$ cat src/rtl/seq_divider.sv
// Sequential restoring divider: one quotient bit per clock, fixed latency.
// Divide-by-zero completes immediately with an all-ones quotient and dbz set.
module seq_divider #(
  parameter int DATA_W = 8
) (
  input  logic              CLK,
  input  logic              rst,
  input  logic              start,
  input  logic [DATA_W-1:0] A,
  input  logic [DATA_W-1:0] B,
  output logic [DATA_W-1:0] Q,
  output logic [DATA_W-1:0] R,
  output logic              busy,
  output logic              fin,
  output logic              dbz
);

  localparam int CNT_W = $clog2(DATA_W);

  typedef enum logic [1:0] {IDLE, RUN, DONE} state_t;

  state_t              state;
  logic [DATA_W-1:0]   quo;
  logic [DATA_W-1:0]   rem;
  logic [DATA_W-1:0]   div;
  logic [CNT_W-1:0]    cnt;
  logic [2*DATA_W-1:0] step;

  // One restoring step on {rem, quo}; the extra subtraction bit carries the borrow.
  // The shifted remainder is below 2*div, so DATA_W+1 bits always hold it.
  function automatic logic [2*DATA_W-1:0] restore_step(
    input logic [DATA_W-1:0] rem_in,
    input logic [DATA_W-1:0] quo_in,
    input logic [DATA_W-1:0] div_in
  );
    logic [DATA_W:0]   shifted;
    logic [DATA_W+1:0] diff;
    shifted = {rem_in, quo_in[DATA_W-1]};
    diff    = {1'b0, shifted} - {2'b00, div_in};
    if (diff[DATA_W+1])
      return {shifted[DATA_W-1:0], quo_in[DATA_W-2:0], 1'b0};
    else
      return {diff[DATA_W-1:0], quo_in[DATA_W-2:0], 1'b1};
  endfunction

  assign step = restore_step(rem, quo, div);

  always_ff @(posedge CLK) begin
    if (rst) begin
      state <= IDLE;
      quo   <= '0;
      rem   <= '0;
      div   <= '0;
      cnt   <= '0;
      Q     <= '0;
      R     <= '0;
      busy  <= 1'b0;
      fin   <= 1'b0;
      dbz   <= 1'b0;
    end else begin
      case (state)
        IDLE: begin
          fin <= 1'b0;
          if (start) begin
            busy <= 1'b1;
            if (B != '0) begin
              quo   <= A;
              div   <= B;
              rem   <= '0;
              cnt   <= '0;
              dbz   <= 1'b0;
              state <= RUN;
            end else begin
              Q     <= '1;
              R     <= A;
              dbz   <= 1'b1;
              fin   <= 1'b1;
              state <= DONE;
            end
          end
        end
        RUN: begin
          {rem, quo} <= step;
          cnt        <= cnt + CNT_W'(1);
          // Outputs only move on the final step so Q/R stay stable while running.
          if (cnt == CNT_W'(DATA_W - 1)) begin
            Q     <= step[DATA_W-1:0];
            R     <= step[2*DATA_W-1:DATA_W];
            fin   <= 1'b1;
            state <= DONE;
          end
        end
        DONE: begin
          fin   <= 1'b0;
          busy  <= 1'b0;
          state <= IDLE;
        end
        default: state <= IDLE;
      endcase
    end
  end

endmodule

$ cat config.mk
export PLATFORM = ihp-sg13g2
export DESIGN_NAME = seq_divider
export DESIGN_NICKNAME = d
export VERILOG_FILES = /design/src/rtl/seq_divider.sv
export SDC_FILE = /design/constraint.sdc
export NUM_CORES = 1
export LEC_CHECK = 0
export BUFFER_PORTS_ARGS = -buffer_cell sg13g2_buf_1
export CORE_ASPECT_RATIO = 0.5
export CORE_MARGIN = 25
export CORE_UTILIZATION = 45
export DETAILED_ROUTE_END_ITERATION = 7
export PLACE_DENSITY = 0.72
export SYNTH_ARGS = -nofsm -noshare
export SYNTH_HDL_FRONTEND = slang
export SYNTH_SLANG_ARGS = --single-unit
$ cat constraint.sdc
create_clock -name CLK -period 2.1 [get_ports CLK]
set_input_delay 0.525 -clock CLK [delete_from_list [all_inputs] [get_ports CLK]]
set_output_delay 0.525 -clock CLK [all_outputs]
set_load 0.02 [all_outputs]
==> results of run 1 <==
==> layer usage <==
layer / up-vias / wire [um] / GRT usage
Metal5: - / 0 / 0
Metal4: 0 / 64 / 0
Metal3: 21 / 4070 / 0.0845
Metal2: 1016 / 5130 / 0.126
Metal1: 1265 / - / -
==> stage by stage <==
stage,setup WS (ps),utilization,instances,hold WS [ps],total power (uW)
finish,439,0.569,413,313,2040
global route,368,0.569,413,334,2120
CTS,464,0.569,413,316,2050
detailed placement,275,0.547,404,306,1510
global placement,315,0.547,404,293,1510
floorplan,595,-,364,284,1460
==> power groups by stage <==
stage	Sequential, uW	Combinational [uW]	Clock, uW
after floorplan	1310	150	0
after detailed placement	1310	197	0
after CTS	1300	199	551
after global placement	1310	194	0
after global routing	1310	225	586
final	1300	201	541
==> placed cells by master (no fill, tap or decap), drive strengths merged, types with 13 or more instances in the layout <==
master,count
buf,63
nor2,46
nor3,18
o21ai,15
tiehi,48
nor2b,13
nand2b,13
nand2,51
a21oi,39
dfrbpq,48
==> worst min-delay path by stage <==
stage	start	end	slack [ps]
floorplan	quo[0]$_SDFFE_PP0P_	quo[0]$_SDFFE_PP0P_	280
global placement	dbz$_SDFFE_PP0P_	dbz$_SDFFE_PP0P_	290
detailed placement	Q[2]$_SDFFE_PP0P_	Q[2]$_SDFFE_PP0P_	310
CTS	Q[3]$_SDFFE_PP0P_	Q[3]$_SDFFE_PP0P_	320
global route	div[0]$_SDFFE_PP0P_	div[0]$_SDFFE_PP0P_	330
finish	Q[3]$_SDFFE_PP0P_	Q[3]$_SDFFE_PP0P_	310
==> worst max-delay path: cells and delay by family <==
family                 cells  cell delay [ps]
AOI/OAI and AO/OA          1              210
buffers and inverters      2              230
and+or+nand+nor            5              730
==> cells by family (layout without fill, tap and decap cells) <==
| logic type | Yosys count | count (layout) | synth area share |
|---|---|---|---|
| AO/OA/AOI/OAI | 72 | 72 | 0.154 |
| XOR/XNOR | 11 | 11 | 0.0332 |
| buffers and inverters | 18 | 67 | 0.0302 |
| flip-flops | 48 | 48 | 0.489 |
| multiplexers | 1 | 1 | 0.00378 |
| other | 1 | 48 | 0.00151 |
| AND/OR/NAND/NOR | 166 | 166 | 0.288 |
==> area by class of cell <==
type | count | area (um^2)
fill | 577 | 4270
tie | 48 | 348
inverter | 4 | 21.8
clock buffer | 9 | 212
sequential | 48 | 2350
timing repair buffer | 54 | 392
multi-input combinational | 250 | 2300
==> sequential cells by signal, indices dropped and copies added (netlist names), 2 cells and up <==
name,count
quo,8
state,2
cnt,3
R,8
Q,8
div,8
rem,8
==> impl_metrics.py, run 1 <==
metrics = {
    "drt": {
        "vias": 2302,
        "drt_iter0_drc": 91,
        "routedWlPerCell_um": 22.4,
        "routed_via_density": 5.57,
        "ant_nets": 0,
        "wirelength_um": 9260,
        "dr.pass1.iters": 4,
        "post-route-drc-count": 0,
    },
    "die": {
        "taps": 0,
        "die_h_um": 123,
        "floorplan.initialDensity": 0.486,
        "die_x_um": 196,
        "die_area_um2": 24100,
        "num_rows": 18,
        "pin_count": 38,
        "coreArea_um2": 9900,
    },
    "logic_synthesis": {
        "yosysMostFrequentCell": "nand2_1",
        "ys_ff_latch": 48,
        "synth.distinct_cells": 33,
        "synthTopCellsByCount": "nand2_1 (51), dfrbpq_1 (48), nor2_1 (46)",
        "ys_dominant_reg_cell": "dfrbpq_1",
        "avgSynthCellArea_um2": 15.2,
        "synthTopCellsByArea": "dfrbpq_1 (49%), nand2_1 (7.7%), nor2_1 (6.9%), a21oi_1 (6.8%), nor3_1 (3.4%)",
        "synthCells": 317,
        "synth-seq-area-share": 0.489,
        "synth_warnings": 1,
        "synth_area_um2": 4800,
        "synth_top_cell_by_area": "dfrbpq_1",
        "synth_top_area_frac": 0.489,
    },
    "clock_tree": {
        "cts.sinks": 48,
        "clk_pin_slew_worst_paths_ps": 30,
        "htree_levels": 3,
        "root_buffer": "buf_8",
        "cts_tree": "done",
        "cts_buffers": 9,
        "clk_latency_ps": 170,
        "cts.repair.resized": 0,
        "hold_buffers": 0,
        "cts_setup_buffers": 0,
        "clockBufferDepth": 2,
    },
    "finish": {
        "drive_gt1_frac": 0.0363,
        "diodes": 0,
        "postLayoutCellArea_um2": 5630,
        "layout.nets": 434,
        "area_growth_pct": 17.1,
    },
    "sta": {
        "timing.final.crit_share": 0.791,
        "hold_viol": 0,
        "timing.setup.tns_ps": 0,
        "drv_fanout": 0,
        "max_slew.worst_pin.slew_ps": 393,
        "setup_viol": 0,
        "fin_crit_ps": 1660,
        "maxSlewViolCount": 0,
        "max_freq_mhz": 602,
        "slew_headroom": 0.843,
        "worst_clock_skew_ps": 3.35,
        "rsz0062_at_grt": "false",
    },
    "power_and_ir_drop": {
        "p_int_uw": 1670,
        "switching_share": 0.182,
        "seq_power_share": 0.637,
        "power.switching_uw": 371,
        "clkPwrFrac": 0.264,
        "vdd_ir_drop_max_uv": 3890,
        "power_density_nw_per_um2": 363,
        "p_leak_uw": 0.282,
        "p_comb_frac": 0.098,
    },
    "worst_setup_path": {
        "crit_chain": "buf_1, nor4_1, and2_1, nand2_1, a21o_1, buf_1, nor3_1, nor3_1",
        "endpoint_kind": "register",
        "critPathLaunch": "B[3]",
        "reg2regPathDepth": 7,
        "crit_fanout": 8,
        "worst-setup-path-type": "input port to register",
        "r2r-end": "rem[7]$_SDFFE_PP0P_",
        "timing.critical_path.to": "Q[7]$_SDFFE_PP0P_",
        "start_kind": "input port",
        "reg2reg_slack_ps": 610,
        "required_ps": 2150,
        "r2r_start": "rem[4]$_SDFFE_PP0P_",
        "crit_arrival_ps": 1710,
        "slowest_stage": "nor4_1",
        "slowest_delay_ps": 260,
    },
    "place": {
        "dp_hpwl_um": 7490,
        "gp_congestion": 0.470,
        "place_area_um2": 5410,
        "portBuffers": 37,
    },
    "global_route": {
        "antenna_found_initial": 0,
        "grt_usage": 0.0516,
        "grt_pass1_wl_um": 14500,
        "grt_pass1_vias": 2367,
        "overflow": 0,
        "grt_max_degree": 9,
    },
    "hold_path": {
        "hold_path.class": "register to register",
        "min_path_cells": 2,
    },
    "flow_run": {
        "maxCapViolCount": 0,
    },
    "status": {
        "outcome": "finished clean",
    },
}
Note: power is estimated with default switching activity, not from simulation.
==> run 2: changes to the inputs <==
clock period = 1.6 ns   (was 2.1 ns; I/O delays follow)
==> impl_metrics.py, run 2 (same netlist as run 1, synthesis figures left out) <==
metrics = {
    "status": {
        "outcome": "finished clean",
    },
    "worst_setup_path": {
        "endpoint_kind": "register",
        "worst-setup-path-type": "input port to register",
        "slowest_stage": "nor4_1",
        "crit_family": "simple AND/OR/NAND/NOR gates",
        "critPathLaunch": "B[3]",
        "slowest_delay_ps": 230,
        "worst-path-buf-inv": 2,
        "crit_chain": "buf_1, nor4_1, and2_1, nand2_1, a21o_1, buf_2, nor3_1, nor3_1",
        "cpMostUsedCell": "nor3_1",
        "required_ps": 1650,
        "start_kind": "input port",
        "crit_arrival_ps": 1490,
        "crit_fanout": 8,
        "r2r_start": "div[0]$_SDFFE_PP0P_",
    },
    "sta": {
        "max_freq_mhz": 696,
        "hold_viol": 0,
        "fin_crit_ps": 1440,
        "drv_fanout": 0,
        "maxSlewViolCount": 0,
        "slew_headroom": 0.858,
        "max_slew.worst_pin.slew_ps": 357,
        "timing.final.crit_share": 0.898,
        "layout_setup_ws_ps": 164,
        "worst_clock_skew_ps": 3.99,
        "setup_viol": 0,
        "rsz0062_at_grt": "false",
    },
    "die": {
        "die_x_um": 196,
        "coreArea_um2": 9900,
        "num_rows": 18,
        "pin_count": 38,
        "taps": 0,
        "floorplan.initialDensity": 0.486,
        "die_area_um2": 24100,
        "die_h_um": 123,
    },
    "power_and_ir_drop": {
        "vdd_ir_drop_max_uv": 4100,
        "p_comb_frac": 0.102,
        "power_density_nw_per_um2": 469,
        "seq_power_share": 0.635,
        "switching_share": 0.182,
        "power.switching_uw": 488,
        "clkPwrFrac": 0.263,
        "p_leak_uw": 0.283,
        "p_int_uw": 2200,
    },
    "place": {
        "portBuffers": 37,
        "gp_congestion": 0.471,
        "dp_slack_ps": -11.3,
        "dp_hpwl_um": 7810,
    },
    "clock_tree": {
        "hold_buffers": 0,
        "cts_setup_buffers": 0,
        "clk_latency_ps": 180,
        "clk_pin_slew_worst_paths_ps": 30,
        "cts_buffers": 9,
        "cts_tree": "done",
        "htree_levels": 3,
        "cts.sinks": 48,
        "root_buffer": "buf_8",
        "cts.repair.resized": 0,
        "clockBufferDepth": 2,
    },
    "drt": {
        "routedWlPerCell_um": 22.6,
        "dr_wl_metal4_um": 180,
        "drt_iter0_drc": 98,
        "wirelength_um": 9580,
        "post-route-drc-count": 0,
        "highest_layer": "Metal5",
        "wl_metal2_um": 5370,
        "dr.pass1.iters": 4,
        "routed_via_density": 5.61,
        "vias": 2371,
        "wl_metal3_um": 4020,
        "ant_nets": 0,
    },
    "global_route": {
        "overflow": 0,
        "antenna_found_initial": 0,
        "grt_pass1_wl_um": 15300,
        "grt_max_degree": 9,
        "grt_usage": 0.0545,
        "grt_pass1_vias": 2409,
    },
    "finish": {
        "drive_gt1_frac": 0.0544,
        "final_cell_mix": "buf_1 (56), nand2_1 (51), dfrbpq_1 (48), tiehi (48), nor2_1 (46)",
        "layout.nets": 444,
        "mostFrequentLayoutCell": "buf_1",
        "diodes": 0,
        "layout.core_utilization": 0.580,
        "area_growth_pct": 19.4,
    },
    "hold_path": {
        "hold_path.startpoint": "dbz$_SDFFE_PP0P_",
        "hold_path.class": "register to register",
    },
    "flow_run": {
        "maxCapViolCount": 0,
    },
}
## run 2: changes by cell type in the layout (fill, tap and decap cells not counted), sizes merged
| cell | before | now |
|---|---|---|
| buf | 63 | 73 |
## run 2: worst register-to-register path, stage by stage (launching register included)
cell      delay [ps]
dfrbpq_1         200
nor2b_2          140
a221oi_1         110
or4_1            230
a21oi_2          150
and2_1           190
a221oi_1         110
buf_2            110
a21oi_1           70
## run 2: final timing paths
path / to / slack, ps / cells past startpoint
setup / recovery: Q[5]$_SDFFE_PP0P_ / 160 / 8
hold reg to reg: dbz$_SDFFE_PP0P_ / 310 / 2
setup reg to reg: R[7]$_SDFFE_PP0P_ / 180 / 8
hold / removal: dbz$_SDFFE_PP0P_ / 310 / 2
## run 2: stage by stage
step                cell area, um^2  TNS (ps)  power (uW)  instances  hold WS [ps]
floorplan                      5150         0        1910        364           284
global placement               5520         0        1980        413           292
detailed placement             5520     -26.2        1990        413           297
CTS                            5730         0        2700        422           307
global route                   5740         0        2790        423           330
finish                         5740         0        2690        423           305
## run 2: area by class of cell
class | instances | area [um^2]
timing repair buffer | 64 | 504
clock buffer | 9 | 212
inverter | 4 | 21.8
sequential | 48 | 2350
fill | 555 | 4160
tie | 48 | 348
multi-input combinational | 250 | 2300
## run 2: power groups by stage
stage	combinational, uW	sequential [uW]	clock (uW)
floorplan	197	1720	0
CTS	271	1710	722
global route	308	1710	769
finish	273	1710	707
global placement	262	1720	0
detailed placement	269	1720	0
## run 2: routing by layer
metal | global-route usage | vias up
Metal4 | 0 | 2
Metal5 | 0 | -
Metal3 | 0.0818 | 48
Metal1 | - | 1282
Metal2 | 0.143 | 1039
==> run 3: changes to the inputs <==
==> constraint.sdc (replaced) <==
create_clock -name CLK -period 1.6 [get_ports CLK]
set_input_delay 0.16 -clock CLK [delete_from_list [all_inputs] [get_ports CLK]]
set_output_delay 0.16 -clock CLK [all_outputs]
set_load 0.02 [all_outputs]
==> impl_metrics.py, run 3 (same netlist as run 1, synthesis figures left out) <==
metrics = {
    "die": {
        "taps": 0,
        "die_x_um": 196,
        "die_h_um": 123,
        "floorplan.initialDensity": 0.486,
        "die_area_um2": 24100,
        "coreArea_um2": 9900,
        "pin_count": 38,
        "num_rows": 18,
    },
    "drt": {
        "ant_nets": 0,
        "post-route-drc-count": 0,
        "wirelength_um": 9610,
        "drt_iter0_drc": 150,
        "routedWlPerCell_um": 23.0,
        "routed_via_density": 5.78,
        "vias": 2414,
        "dr.pass1.iters": 4,
    },
    "sta": {
        "worst_clock_skew_ps": 3.90,
        "maxSlewViolCount": 0,
        "rsz0062_at_grt": "false",
        "hold_viol": 0,
        "max_freq_mhz": 698,
        "setup_viol": 0,
        "layout_setup_ws_ps": 166,
        "fin_crit_ps": 1430,
        "slew_headroom": 0.871,
        "drv_fanout": 0,
        "worst_hold_slack_ps": 167,
        "timing.setup.tns_ps": 0,
        "timing.final.crit_share": 0.896,
        "max_slew.worst_pin.slew_ps": 323,
    },
    "clock_tree": {
        "cts_setup_buffers": 0,
        "clk_pin_slew_worst_paths_ps": 30,
        "cts_buffers": 9,
        "htree_levels": 3,
        "clockBufferDepth": 2,
        "hold_buffers": 0,
        "cts_tree": "done",
        "clk_latency_ps": 170,
        "cts.repair.resized": 0,
        "cts.sinks": 48,
        "root_buffer": "buf_8",
    },
    "power_and_ir_drop": {
        "vdd_ir_drop_max_uv": 10700,
        "p_total_uw": 2680,
        "p_leak_uw": 0.283,
        "power_density_nw_per_um2": 474,
    },
    "worst_setup_path": {
        "required_ps": 1640,
        "slowest_delay_ps": 240,
        "slowest_stage": "dfrbpq_1",
        "start_kind": "register",
        "cpMostUsedCell": "a221oi_1",
        "worst-setup-path-type": "register to register",
        "endpoint_kind": "register",
        "crit_fanout": 7,
        "reg2reg_slack_ps": 170,
        "crit_arrival_ps": 1470,
        "crit_chain": "nand2b_1, nand2_1, a221oi_1, a21oi_2, and2_1, a221oi_1, a21oi_1",
    },
    "flow_run": {
        "maxCapViolCount": 0,
    },
    "finish": {
        "multi_input_area_um2": 2300,
        "layout.core_utilization": 0.572,
        "layout.nets": 439,
        "mostFrequentLayoutCell": "buf_1",
        "drive_gt1_frac": 0.0359,
        "final_cell_mix": "buf_1 (59), nand2_1 (51), dfrbpq_1 (48), tiehi (48), nor2_1 (46)",
        "area_growth_pct": 17.9,
        "regArea_um2": 2350,
        "diodes": 0,
        "fill_cells": 570,
    },
    "place": {
        "portBuffers": 37,
        "dp_hpwl_um": 7880,
        "dp_slack_ps": 134,
        "gp_congestion": 0.471,
    },
    "global_route": {
        "grt_pass1_vias": 2508,
        "grt_pass1_wl_um": 15500,
        "antenna_found_initial": 0,
        "grt_max_degree": 9,
        "grt_usage": 0.0543,
        "overflow": 0,
    },
    "hold_path": {
        "hold_path.class": "input port to register",
    },
    "status": {
        "outcome": "finished clean",
    },
}
-- run 3: cell count changes in the layout (fill, tap and decap cells not counted), sizes merged --
cell,previous run,this run
buf,73,68
-- run 3: path summary, 6_finish.rpt --
check             cells past startpoint                   to                start
setup reg to reg                      7  rem[7]$_SDFFE_PP0P_  rem[5]$_SDFFE_PP0P_
setup / recovery                      7  rem[7]$_SDFFE_PP0P_  rem[5]$_SDFFE_PP0P_
hold / removal                        3  div[1]$_SDFFE_PP0P_                 B[1]
hold reg to reg                       2     dbz$_SDFFE_PP0P_     dbz$_SDFFE_PP0P_
-- run 3: final cells by class --
type	instances	area share
Timing Repair Buffer	59	0.0756
Tie cell	48	0.0615
Multi-Input combinational cell	250	0.406
Clock buffer	9	0.0375
Inverter	4	0.00384
Sequential cell	48	0.415
-- run 3: stage by stage --
step,std cells,area [um^2]
3_3_place_gp,409,5450
3_5_place_dp,409,5450
5_1_grt,418,5660
4_1_cts,418,5660
2_1_floorplan,364,5150
6_report,418,5660
-- run 3: critical path: cells and delay by family, from the launching register on --
kind | cells | cell delay (ps)
compound gates | 4 | 690
simple gates | 3 | 370
flops | 1 | 240
-- run 3: where the power goes --
part           switching, uW  internal, uW  total [uW]
sequential              30.0          1680        1710
combinational            165           106         270
clock                    290           413         704
total                    485          2200        2680
-- run 3: routing by layer --
layer	vias to the layer above	global-route usage	routed length, um	part of all wire
Metal3	32	0.0855	4110	0.43
Metal2	1114	0.137	5410	0.56
Metal1	1268	-	-	-
Metal4	0	0	94	0.0098
Metal5	-	0	0	0
